$ cat src/rtl/me_wr_pipe.sv
// MEM/WB pipeline register: configurable depth, valid tracking, stall/flush,
// pre-muxed writeback bus and saturating stall/bubble counters (falling-edge state).
module me_wr_pipe #(
    parameter int DW     = 32,
    parameter int AW     = 5,
    parameter int STAGES = 1,
    parameter int CNT_W  = 16
) (
    input  logic              clk,
    input  logic              rst,
    input  logic              stall,
    input  logic              flush,
    input  logic              clr_cnt,
    input  logic              valid_4,
    input  logic [DW-1:0]     Do_4,
    input  logic [DW-1:0]     ALUout_4,
    input  logic [AW-1:0]     rw_4,
    input  logic [AW-1:0]     rd_4,
    input  logic              MemtoReg_4,
    input  logic              RegWr_4,
    output logic              valid_5,
    output logic [DW-1:0]     Do_5,
    output logic [DW-1:0]     ALUout_5,
    output logic [AW-1:0]     rw_5,
    output logic [AW-1:0]     rd_5,
    output logic              MemtoReg_5,
    output logic              RegWr_5,
    output logic [DW-1:0]     wb_data_5,
    output logic              wb_en_5,
    output logic [STAGES-1:0] stage_valid,
    output logic [CNT_W-1:0]  stall_cnt,
    output logic [CNT_W-1:0]  bubble_cnt
);

    if (STAGES < 1 || STAGES > 4) begin : g_bad_stages
        $error("me_wr_pipe: STAGES must be in 1..4");
    end

    localparam logic [CNT_W-1:0] CNT_MAX = {CNT_W{1'b1}};
    localparam logic [CNT_W-1:0] CNT_ONE = {{(CNT_W-1){1'b0}}, 1'b1};

    logic [STAGES-1:0] valid_r;
    logic [STAGES-1:0] m2r_r;
    logic [STAGES-1:0] regwr_r;
    logic [DW-1:0]     do_r  [STAGES];
    logic [DW-1:0]     alu_r [STAGES];
    logic [AW-1:0]     rw_r  [STAGES];
    logic [AW-1:0]     rd_r  [STAGES];
    logic [CNT_W-1:0]  stall_cnt_r;
    logic [CNT_W-1:0]  bubble_cnt_r;
    logic              stall_inc_s;
    logic              bubble_inc_s;

    // Stage registers: reset and flush clear everything, stall holds, otherwise shift.
    always_ff @(negedge clk) begin
        if (rst || flush) begin
            valid_r <= {STAGES{1'b0}};
            m2r_r   <= {STAGES{1'b0}};
            regwr_r <= {STAGES{1'b0}};
            for (int k = 0; k < STAGES; k++) begin
                do_r[k]  <= {DW{1'b0}};
                alu_r[k] <= {DW{1'b0}};
                rw_r[k]  <= {AW{1'b0}};
                rd_r[k]  <= {AW{1'b0}};
            end
        end else if (!stall) begin
            // A bubble must never carry a write request downstream.
            valid_r[0] <= valid_4;
            m2r_r[0]   <= MemtoReg_4;
            regwr_r[0] <= RegWr_4 & valid_4;
            do_r[0]    <= Do_4;
            alu_r[0]   <= ALUout_4;
            rw_r[0]    <= rw_4;
            rd_r[0]    <= rd_4;
            for (int k = 1; k < STAGES; k++) begin
                valid_r[k] <= valid_r[k-1];
                m2r_r[k]   <= m2r_r[k-1];
                regwr_r[k] <= regwr_r[k-1];
                do_r[k]    <= do_r[k-1];
                alu_r[k]   <= alu_r[k-1];
                rw_r[k]    <= rw_r[k-1];
                rd_r[k]    <= rd_r[k-1];
            end
        end
    end

    // Counter increment qualifiers: flush outranks stall, and a flush is itself a bubble.
    always_comb begin
        stall_inc_s  = 1'b0;
        bubble_inc_s = 1'b0;
        if (flush) begin
            bubble_inc_s = 1'b1;
        end else begin
            stall_inc_s  = stall;
            bubble_inc_s = ~stall & ~valid_4;
        end
    end

    // Saturating performance counters with synchronous clear.
    always_ff @(negedge clk) begin
        if (rst || clr_cnt) begin
            stall_cnt_r  <= {CNT_W{1'b0}};
            bubble_cnt_r <= {CNT_W{1'b0}};
        end else begin
            if (stall_inc_s && (stall_cnt_r != CNT_MAX)) begin
                stall_cnt_r <= stall_cnt_r + CNT_ONE;
            end
            if (bubble_inc_s && (bubble_cnt_r != CNT_MAX)) begin
                bubble_cnt_r <= bubble_cnt_r + CNT_ONE;
            end
        end
    end

    assign valid_5     = valid_r[STAGES-1];
    assign Do_5        = do_r[STAGES-1];
    assign ALUout_5    = alu_r[STAGES-1];
    assign rw_5        = rw_r[STAGES-1];
    assign rd_5        = rd_r[STAGES-1];
    assign MemtoReg_5  = m2r_r[STAGES-1];
    assign RegWr_5     = regwr_r[STAGES-1];
    assign stage_valid = valid_r;
    assign stall_cnt   = stall_cnt_r;
    assign bubble_cnt  = bubble_cnt_r;

    // Writes to register $0 are dropped here so the register file need not care.
    assign wb_data_5 = MemtoReg_5 ? Do_5 : ALUout_5;
    assign wb_en_5   = RegWr_5 & valid_5 & (rw_5 != {AW{1'b0}});

endmodule

$ cat config.mk
export PLATFORM = ihp-sg13g2
export DESIGN_NAME = me_wr_pipe
export DESIGN_NICKNAME = d
export VERILOG_FILES = /design/src/rtl/me_wr_pipe.sv
export SDC_FILE = /design/constraint.sdc
export NUM_CORES = 1
export LEC_CHECK = 0
export ABC_AREA = 1
export BUFFER_PORTS_ARGS = -buffer_cell sg13g2_buf_2
export CAP_MARGIN = 15
export CORE_MARGIN = 20
export CORE_UTILIZATION = 45
export DETAILED_ROUTE_END_ITERATION = 16
export MAX_ROUTING_LAYER = Metal4
export PLACE_DENSITY = 0.78
export SETUP_SLACK_MARGIN = 0.3
export SYNTH_ARGS = -nofsm -noshare
export SYNTH_HDL_FRONTEND = slang
export SYNTH_SLANG_ARGS = --single-unit
$ cat constraint.sdc
create_clock -name clk -period 1.3 [get_ports clk]
set_input_delay 0.065 -clock clk [delete_from_list [all_inputs] [get_ports clk]]
set_output_delay 0.065 -clock clk [all_outputs]
set_load 0.01 [all_outputs]
$ cat ihp-sg13g2_excerpts/config.mk
# From ihp-sg13g2/config.mk (excerpt)
# A value set with ?= is a default, which the design's own settings replace.
export DONT_USE_CELLS += \
sg13g2_lgcp_1 \
sg13g2_sighold \
sg13g2_slgcp_1 \
sg13g2_dfrbp_2
export IO_PLACER_V ?= Metal2
export IO_PLACER_H ?= Metal3
export CORE_MARGIN ?= 17.5
export PLACE_DENSITY ?= 0.65
export MIN_ROUTING_LAYER    ?= Metal2
export MAX_ROUTING_LAYER    ?= Metal5
$ cat ihp-sg13g2_excerpts/tech.lef
# From ihp-sg13g2/lef/sg13g2_tech.lef (excerpt)
LAYER Metal1
  TYPE ROUTING ;
  DIRECTION HORIZONTAL ;
  PITCH 0.42 ;
  WIDTH 0.16 ;
END Metal1
LAYER Metal2
  TYPE ROUTING ;
  DIRECTION VERTICAL ;
  PITCH 0.48 ;
  WIDTH 0.20 ;
END Metal2
LAYER Metal3
  TYPE ROUTING ;
  DIRECTION HORIZONTAL ;
  PITCH 0.42 ;
  WIDTH 0.20 ;
END Metal3
LAYER Metal4
  TYPE ROUTING ;
  DIRECTION VERTICAL ;
  PITCH 0.48 ;
  WIDTH 0.20 ;
END Metal4
LAYER Metal5
  TYPE ROUTING ;
  DIRECTION HORIZONTAL ;
  PITCH 0.42 ;
  WIDTH 0.20 ;
END Metal5
# From ihp-sg13g2/lef/sg13g2_stdcell.lef (excerpt)
SITE CoreSite
  CLASS CORE ;
  SIZE 0.48 BY 3.78 ;
END CoreSite
$ cat ihp-sg13g2_excerpts/setRC.tcl
# From ihp-sg13g2/setRC.tcl (excerpt)
# kohm/um and pF/um, for estimates until the routed wires are extracted.
set_layer_rc -layer Metal2 -resistance 2.53519E-03 -capacitance 1.69121E-04
set_layer_rc -layer Metal3 -resistance 1.54329E-03 -capacitance 1.82832E-04
set_layer_rc -layer Metal4 -resistance 6.31424E-04 -capacitance 1.66454E-04
set_layer_rc -layer Metal5 -resistance 6.84051E-04 -capacitance 8.57431E-05
set_wire_rc -signal -resistance 2.07259E-03 -capacitance 1.73072E-04
set_wire_rc -clock -resistance 2.48603E-03 -capacitance 1.44812E-04
$ cat ihp-sg13g2_excerpts/cells.lib
/* Parts of the Liberty data used for synthesis and timing (excerpt, values as in the source). It
   holds, for a selection of cell families, the type with the most instances after synthesis of the
   first run. The tables are samples, cut to their first index points. Everything else is left out.
   */
/* ihp-sg13g2/lib/sg13g2_stdcell_typ_1p20V_25C.lib */
library (sg13g2_stdcell_typ_1p20V_25C) {
  delay_model : table_lookup;
  capacitive_load_unit (1,pf);
  leakage_power_unit : "1pW";
  time_unit : "1ns";
  voltage_unit : "1V";
  nom_temperature : 25;
  nom_voltage : 1.2;
  operating_conditions (sg13g2_stdcell_typ_1p20V_25C) {
    process : 1;
    temperature : 25;
    voltage : 1.2;
  }
  power_lut_template (POWER_7x7ds1) {
    variable_1 : input_transition_time;
    variable_2 : total_output_net_capacitance;
  }
  power_lut_template (passive_POWER_7x1ds1) {
    variable_1 : input_transition_time;
  }
  cell (sg13g2_a21oi_1) {
    area : 9.072;
    cell_leakage_power : 114.477;
    pin (Y) {
      direction : "output";
      function : "!((A1*A2)+B1)";
    }
    pin (A1) {
      direction : "input";
      capacitance : 0.00301392;
    }
    pin (A2) {
      direction : "input";
      capacitance : 0.00304949;
    }
    pin (B1) {
      direction : "input";
      capacitance : 0.00287829;
    }
  }
  cell (sg13g2_dfrbpq_1) {
    area : 48.9888;
    cell_leakage_power : 510.516;
    pin (Q) {
      direction : "output";
      function : "IQ";
    }
    pin (CLK) {
      direction : "input";
      capacitance : 0.00276968;
      internal_power () {
        rise_power (passive_POWER_7x1ds1) {
          index_1 ("0.0186, 0.0966");
          values ( \
            "0.0110468, 0.0106605" \
          );
        }
      }
    }
    pin (D) {
      direction : "input";
      capacitance : 0.00141962;
    }
    pin (RESET_B) {
      direction : "input";
      capacitance : 0.00508666;
    }
    ff (IQ,IQN) {
      clear : "RESET_B'";
      clocked_on : "CLK";
      next_state : "D";
    }
  }
  cell (sg13g2_inv_1) {
    area : 5.4432;
    cell_leakage_power : 63.0032;
    pin (Y) {
      direction : "output";
      function : "!(A)";
    }
    pin (A) {
      direction : "input";
      capacitance : 0.00286745;
    }
  }
  cell (sg13g2_nand2_1) {
    area : 7.2576;
    cell_leakage_power : 81.2456;
    pin (Y) {
      direction : "output";
      function : "!(A*B)";
      internal_power () {
        related_pin : "B";
        rise_power (POWER_7x7ds1) {
          index_1 ("0.0186, 0.0966");
          index_2 ("0.001, 0.0234, 0.039");
          values ( \
            "0.00191815, 0.00206323, 0.00203896", \
            "0.00176814, 0.00192937, 0.00193448" \
          );
        }
      }
    }
    pin (A) {
      direction : "input";
      capacitance : 0.00288593;
    }
    pin (B) {
      direction : "input";
      capacitance : 0.00297812;
    }
  }
  cell (sg13g2_o21ai_1) {
    area : 9.072;
    cell_leakage_power : 126.64;
    pin (Y) {
      direction : "output";
      function : "!((A1+A2)*B1)";
    }
    pin (A1) {
      direction : "input";
      capacitance : 0.00337155;
    }
    pin (A2) {
      direction : "input";
      capacitance : 0.0033406;
    }
    pin (B1) {
      direction : "input";
      capacitance : 0.00320963;
    }
  }
}
Cells and area after synthesis of the first run, for the excerpt's cell types
Instances and area: nand2_1 (count 149, area 1081.4 um2); dfrbpq_1 (count 109, area 5339.8 um2); o21ai_1 (count 108, area 979.8 um2); inv_1 (count 104, area 566.1 um2); a21oi_1 (count 29, area 263.1 um2); types not in the excerpt (23) (count 137, area 1355.4 um2); all cells (count 636, area 9585.5 um2).

==> results.toml, run 1 <==
[clocking]
htreeDepth = 4
clk-insertion-delay-late_ns = 0.35
clock_sinks = 109
cts_buffers = 17
root_buffer = "buf_8"
cts_tree = "done"
cts_buffer_depth = 2
clkTransAtPathRegs_ns = 0.05

[place]
routabilityCongestion = 0.672
portBuffers = 224
dp_hpwl_um = 20500

[outcome]
violations = "fanout limit, setup timing"
status = "finished with violations"

[detailed_routing]
vias = 7929
drc = 0
dr.first_iter.drc_count = 1143
ant_nets = 0
routed_via_density = 6.09
wirelength_um = 45800
dr.pass1.iters = 5
post_drt_wl_per_cell_um = 35.2

[critical_path]
reg2reg_from = "bubble_cnt[1]$_SDFFE_NP0P_"
rrSetupSlack_ns = -0.46
critPathKind = "flop to primary output"
slowest_delay_ns = 0.26
cp-end-kind = "primary output"
path_buf_inv = 3
r2r_cells = 14
start_kind = "flop"
reg2reg_to = "bubble_cnt[7]$_SDFFE_NP0P_"
critical_path_required_ns = 1.24
crit_chain = "buf_8 > buf_1 > o21ai_1 > buf_2"
crit_path_max_fanout = 6
crit_slowest_cell = "dfrbpq_2"
crit_arrival_ns = 1.75
cp_top_family = "buffers and inverters"

[yosys]
synth.distinct_cells = 28
syn_inst = 636
synth_area_leaders = "dfrbpq_1, nand2_1, o21ai_1"
syn_area_um2 = 9590
ys_top_cells_by_count = "nand2_1, dfrbpq_1, o21ai_1, inv_1, a21oi_1"
syn_area_per_cell_um2 = 15.1
synth_top_area_share_pct = 55.7
synth_area_leader_cell = "dfrbpq_1"
ys_ff_latch = 109
yosysWarnings = 1
ys_seq_area_share_pct = 55.7
synth_ff_type = "dfrbpq_1"
yosysMostFrequentCell = "nand2_1"

[sta]
clock_skew_ns = 0.0387
tightest_slew_ns = 0.332
hold_viol = 0
slew_headroom_pct = 86.8
fin_ws_ns = -0.518
setup_viol = 161
hold_slack_ns = 0.317
tns_ns = -32.16
drv_fanout = 1
rsz0062_at_grt = "true"
slew_violations = 0

[global_routing]
antenna_found_initial = 0
grt_overflow_total = 0
grt_pass1_wl_um = 50200
grt_max_degree = 17
grt_usage_pct = 18.2
grt_pass1_vias = 6456

[finish]
post-route-util_pct = 93.8
n_antenna_cell = 0
drive_above_1_share_pct = 46.5
nets = 1383
area_growth_pct = 99.1

[floorplan]
core_area_um2 = 20300
die_area_um2 = 34600
die_h_um = 186
rows = 37
start_util_pct = 47.1
fp.dieW_um = 186
io_pins = 225
nWellTaps = 0

[hold_path]
hold_start = "alu_r[0][25]$_SDFFCE_NN0P_"
whs_endpoint = "alu_r[0][25]$_SDFFCE_NN0P_"
hold_class = "flop to flop"
whs_path_depth = 2

[power]
leakage_nw = 359
worst_ir_drop_vdd_v = 0.0105
power_density_nw_per_um2 = 506

[flow_run]
drv_cap = 0
## layout by cell type (no fill, tap or decap)
cell	instances
nand2_2	95
inv_16	2
nand4_1	2
o21ai_1	108
nor2b_1	7
tiehi	109
dfrbpq_2	91
nor3_2	8
nand2_1	63
a21oi_1	14
nor2_2	26
xor2_1	1
and2_1	3
nor2_1	6
nor4_2	1
buf_16	40
xnor2_1	7
inv_4	2
a21oi_2	19
buf_1	127
buf_8	141
dfrbpq_1	18
inv_1	209
inv_2	4
nor2b_2	7
mux2_1	1
nand2b_2	1
nor3_1	4
buf_4	7
nand3_1	15
nand2b_1	2
buf_2	162
## flip-flops by register name, indices dropped and copies added (netlist names)
| name | cells |
|---|---|
| RegWr_5 | 1 |
| rd_r | 5 |
| bubble_cnt | 16 |
| stage_valid | 1 |
| alu_r | 32 |
| do_r | 32 |
| MemtoReg_5 | 1 |
| stall_cnt | 16 |
| rw_r | 5 |
## stage by stage
| stage | cells | worst slack (ns) | cell area (um2) | total power (W) |
|---|---|---|---|---|
| floorplan | 744 | -0.123 | 11200 | 0.00537 |
| global placement | 1046 | -0.206 | 13500 | 0.00561 |
| detailed placement | 1046 | -0.249 | 13500 | 0.00562 |
| CTS | 1262 | -0.396 | 17600 | 0.00903 |
| global route | 1302 | -0.585 | 19100 | 0.00992 |
| finish | 1302 | -0.518 | 19100 | 0.00965 |
## area by class of cell
type                            count  area (um2)
Inverter                          105         648
Sequential cell                   109        5500
Clock inverter                    112         610
Tie cell                          109         791
Clock buffer                       17         749
Timing Repair Buffer              460        6880
Fill cell                         386        1260
Multi-Input combinational cell    390        3890
## logic make-up (layout without fill, tap and decap cells)
| kind of cell | Yosys count | count (layout) | share of synthesized area, % |
|---|---|---|---|
| other | 1 | 109 | 0.0757 |
| AND/OR/NAND/NOR | 240 | 240 | 20.2 |
| XOR/XNOR | 8 | 8 | 1.21 |
| flip-flops | 109 | 109 | 55.7 |
| buffers and inverters | 136 | 694 | 9.03 |
| multiplexers | 1 | 1 | 0.189 |
| AO/OA/AOI/OAI | 141 | 141 | 13.6 |
## per-layer routing
metal	vias up	routed length, um	global-route usage (%)
Metal2	3840	23200	37.1
Metal4	0	6520	0.720
Metal5	-	0	-
Metal3	788	16000	17.1
Metal1	3301	-	-
## power by group
| part | internal [W] | switching [W] |
|---|---|---|
| Combinational | 0.000476 | 0.000420 |
| Sequential | 0.00467 | 0.0000614 |
| Clock | 0.00213 | 0.00190 |
## timing repair
item,4_1_cts,5_1_grt
gates resized for setup,255,167
pin swaps,23,33
endpoints found under the setup margin,251,252
hold buffers,0,0
setup buffers,88,40
## worst register-to-register path: stages, from the launching register on
cell and delay [ns]:
dfrbpq_2 0.20, nand2_2 0.07, nor3_2 0.09, nand4_1 0.21
nor3_2 0.13, nand3_1 0.12, buf_4 0.11, nor3_2 0.10
nand3_1 0.13, buf_4 0.13, nand2_2 0.09, buf_8 0.11
nand2_2 0.05, nand2_2 0.04, nor2_2 0.04
## worst max-delay path by stage
| stage | startpoint | end | slack, ns | cells past startpoint |
|---|---|---|---|---|
| after floorplan | bubble_cnt[1]$_SDFFE_NP0P_ | bubble_cnt[7]$_SDFFE_NP0P_ | -0.12 | 13 |
| after global placement | flush | alu_r[0][5]$_SDFFCE_NN0P_ | -0.21 | 8 |
| after detailed placement | flush | alu_r[0][3]$_SDFFCE_NN0P_ | -0.25 | 8 |
| after CTS | MemtoReg_5$_SDFFE_NP0N_ | wb_data_5[7] | -0.40 | 5 |
| after global routing | MemtoReg_5$_SDFFE_NP0N_ | wb_data_5[19] | -0.58 | 5 |
| final | MemtoReg_5$_SDFFE_NP0N_ | wb_data_5[9] | -0.52 | 4 |
(Power assumes the default switching activity.)
==> run 2, diff against run 1 <==
Settings changed: CORE_UTILIZATION 45 to 50, GPL_TIMING_DRIVEN set to 0, PLACE_DENSITY 0.78 to 0.82.
Clock period 1.3 ns to 1.77 ns, I/O delays scaled along.
==> run 2 against run 1 <==
The run now fails in global routing (5_1_grt). Synthesized area did not move. Synthesized cell count did not move.
==> results.toml, run 2 <==
[outcome]
firstError = "[ERROR DPL-0038] Utilization greater than 100%, impossible to legalize"
haltStage = "global routing (5_1_grt)"
status = "stopped before the end"

[yosys]
synth_comb_area_leader = "simple AND/OR/NAND/NOR gates"
muxShareOfSynthArea_pct = 0.189
syn_area_um2 = 9590
syn_inst = 636
ys_ff_latch = 109
syn_area_per_cell_um2 = 15.1
synth.distinct_cells = 28
synth_compound_area_share_pct = 13.6
yosysMostFrequentCell = "nand2_1"
synth-simple-area-share_pct = 20.2
synth_area_leaders = "dfrbpq_1, nand2_1, o21ai_1"
synth_ff_type = "dfrbpq_1"
synth_xor_area_share_pct = 1.21
synth_area_leader_cell = "dfrbpq_1"
yosysWarnings = 1
synth_top_area_share_pct = 55.7
ys_top_cells_by_count = "nand2_1, dfrbpq_1, o21ai_1, inv_1, a21oi_1"
ys_seq_area_share_pct = 55.7

[place]
routabilityCongestion = 0.683
portBuffers = 224
dp_hpwl_um = 20900

[floorplan]
fp.dieW_um = 178
io_pins = 225
start_util_pct = 52.4
rows = 35
die_h_um = 178

[clocking]
cts_buffer_depth = 2
root_buffer = "buf_4"
htreeDepth = 4
clock_sinks = 109
cts_buffers = 17
postCtsHoldBufs = 0

[sta]
endpoint_type = "output port"
postGrtWorstEndpoint = "wb_data_5[19]"

[global_routing]
grt_max_degree = 17
run 2: cell counts after synthesis:
Identical to the previous run, type by type.
run 2: per-stage QoR:
stage          worst slack (ns)  instance area, um2  instances  setup TNS (ns)
4_1_cts                  -0.296               16700       1244           -8.27
2_1_floorplan             0.205               10700        744               0
3_3_place_gp            -0.0681               12800        968          -0.504
3_5_place_dp             -0.411               13000        995          -20.91
run 2: cells by family after synthesis:
kind of cell           Yosys count
XOR/XNOR                         8
AO/OA/AOI/OAI                  141
flip-flops                     109
AND/OR/NAND/NOR                240
buffers and inverters          136
other                            1
multiplexers                     1
run 2: timing repair:
| item | in CTS |
|---|---|
| setup buffers | 121 |
| pin swaps | 60 |
| resized for setup | 251 |
| endpoints found under the setup margin | 233 |
==> run 3, diff against run 2 <==
Settings changed: CORE_UTILIZATION 50 to 40, MAX_ROUTING_LAYER Metal4 to not set, PLACE_DENSITY 0.82 to not set, PLACE_DENSITY_LB_ADDON set to 0.15, SETUP_SLACK_MARGIN 0.3 to not set.
==> run 3 against run 2 <==
The flow now finishes, with violations (fanout limit, setup timing).
==> results.toml, run 3 (synthesis results as in run 1) <==
[outcome]
status = "finished with violations"
violations = "fanout limit, setup timing"

[floorplan]
start_util_pct = 41.0
fp.dieW_um = 195
die_area_um2 = 37900
die_h_um = 195
io_pins = 225
nWellTaps = 0
rows = 40
core_area_um2 = 23400

[global_routing]
grt_usage_pct = 9.26
grt_overflow_total = 0
grt_pass1_vias = 5460
antenna_found_initial = 0
grt_pass1_wl_um = 39600
grt_max_degree = 17

[detailed_routing]
dr.pass1.iters = 5
wirelength_um = 26700
drc = 0
dr_wl_metal3_um = 11300
vias = 5354
post_drt_wl_per_cell_um = 23.1
dr.first_iter.drc_count = 236
ant_nets = 0
top_layer = "Metal4"
routed_via_density = 4.64
wl_metal4_um = 454
wl_metal2_um = 14900

[sta]
slew_headroom_pct = 90.0
drv_fanout = 1
tns_ns = -5.23
setup_viol = 33
fin_ws_ns = -0.214
slew_violations = 0
hold_viol = 0
clock_skew_ns = 0.00693
rsz0062_at_grt = "true"
tightest_slew_ns = 0.251

[power]
leakage_nw = 620
worst_ir_drop_vdd_v = 0.0134
power_density_nw_per_um2 = 437

[critical_path]
reg2reg_from = "bubble_cnt[0]$_SDFFE_NP0P_"
crit_start = "MemtoReg_5$_SDFFE_NP0N_"
critPathKind = "flop to primary output"
crit_arrival_ns = 1.90
critical_path_required_ns = 1.68
start_kind = "flop"
rrSetupSlack_ns = 0.08
r2r_cells = 13
reg2reg_to = "bubble_cnt[0]$_SDFFE_NP0P_"
cp-end-kind = "primary output"
crit_path_max_fanout = 8
crit_end = "wb_data_5[12]"

[flow_run]
drv_cap = 0

[finish]
finalNonFillerCells = 1154
post-route-util_pct = 63.1
final_common_cell = "buf_2"
drive_above_1_share_pct = 29.6
nets = 1235
n_antenna_cell = 0
final_cell_mix = "buf_2, inv_1, nand2_1, tiehi, o21ai_1"
final_area_um2 = 14800
reg_top3 = "alu_r x32, do_r x32"
area_growth_pct = 53.9

[place]
dp_hpwl_um = 20700
portBuffers = 224
place_area_um2 = 12600
placed_cells = 995
routabilityCongestion = 0.603

[clocking]
postCtsHoldBufs = 0
cts_buffer_depth = 2
root_buffer = "buf_8"
clkTransAtPathRegs_ns = 0.02
clock_sinks = 109
clk-insertion-delay-late_ns = 0.31
cts_buffers = 17
cts_tree = "done"
htreeDepth = 4

[hold_path]
hold_class = "flop to flop"
run 3: stage by stage:
| step | hold WS [ns] | worst slack (ns) | total power, W |
|---|---|---|---|
| floorplan | 0.294 | 0.0210 | 0.00388 |
| global placement | 0.279 | -0.423 | 0.00405 |
| detailed placement | 0.283 | -0.549 | 0.00407 |
| CTS | 0.290 | -0.215 | 0.00645 |
| global route | 0.311 | -0.273 | 0.00673 |
| finish | 0.289 | -0.214 | 0.00645 |
run 3: cell type report:
| cell class | count | area [um2] |
|---|---|---|
| Clock inverter | 112 | 610 |
| Sequential cell | 109 | 5360 |
| Fill cell | 1315 | 8620 |
| Timing Repair Buffer | 283 | 2790 |
| Clock buffer | 17 | 749 |
| Multi-Input combinational cell | 390 | 3470 |
| Buffer | 29 | 399 |
| Inverter | 105 | 588 |
| Tie cell | 109 | 791 |
run 3: where the power goes:
group	internal (W)	total, W	switching (W)
sequential	0.00342	0.00345	0.0000281
combinational	0.000175	0.000383	0.000209
clock	0.00155	0.00262	0.00106
total	0.00515	0.00645	0.00130
run 3: critical path, cell delays in order, from the launching register on:
cell and delay, ns:
dfrbpq_2 0.21, buf_16 0.09, buf_16 0.07, buf_16 0.07
nand2_2 0.05, o21ai_1 0.08, buf_2 0.13
run 3: worst min path at each step:
stage | startpoint | to | slack [ns] | depth (start not counted)
4_1_cts | rd_r[0][3]$_SDFFCE_NN0P_ | rd_r[0][3]$_SDFFCE_NN0P_ | 0.29 | 2
5_1_grt | rd_r[0][0]$_SDFFCE_NN0P_ | rd_r[0][0]$_SDFFCE_NN0P_ | 0.31 | 2
3_3_place_gp | rd_r[0][0]$_SDFFCE_NN0P_ | rd_r[0][0]$_SDFFCE_NN0P_ | 0.28 | 2
6_report | rd_r[0][3]$_SDFFCE_NN0P_ | rd_r[0][3]$_SDFFCE_NN0P_ | 0.29 | 2
2_1_floorplan | rd_r[0][0]$_SDFFCE_NN0P_ | rd_r[0][0]$_SDFFCE_NN0P_ | 0.29 | 2
3_5_place_dp | rd_r[0][3]$_SDFFCE_NN0P_ | rd_r[0][3]$_SDFFCE_NN0P_ | 0.28 | 2
run 3: timing repair:
item / in CTS / in global routing
setup buffers: 24 / 10
pin swaps: 18 / 18
endpoints found under the setup margin: 105 / 104
hold endpoints to repair: 0 / 0
resized for setup: 63 / 42
run 3: routing by layer:
layer / vias up / track usage (%)
Metal1: 3008 / -
Metal2: 2288 / 24.0
Metal3: 58 / 14.1
Metal4: 0 / 0
Metal5: - / 0
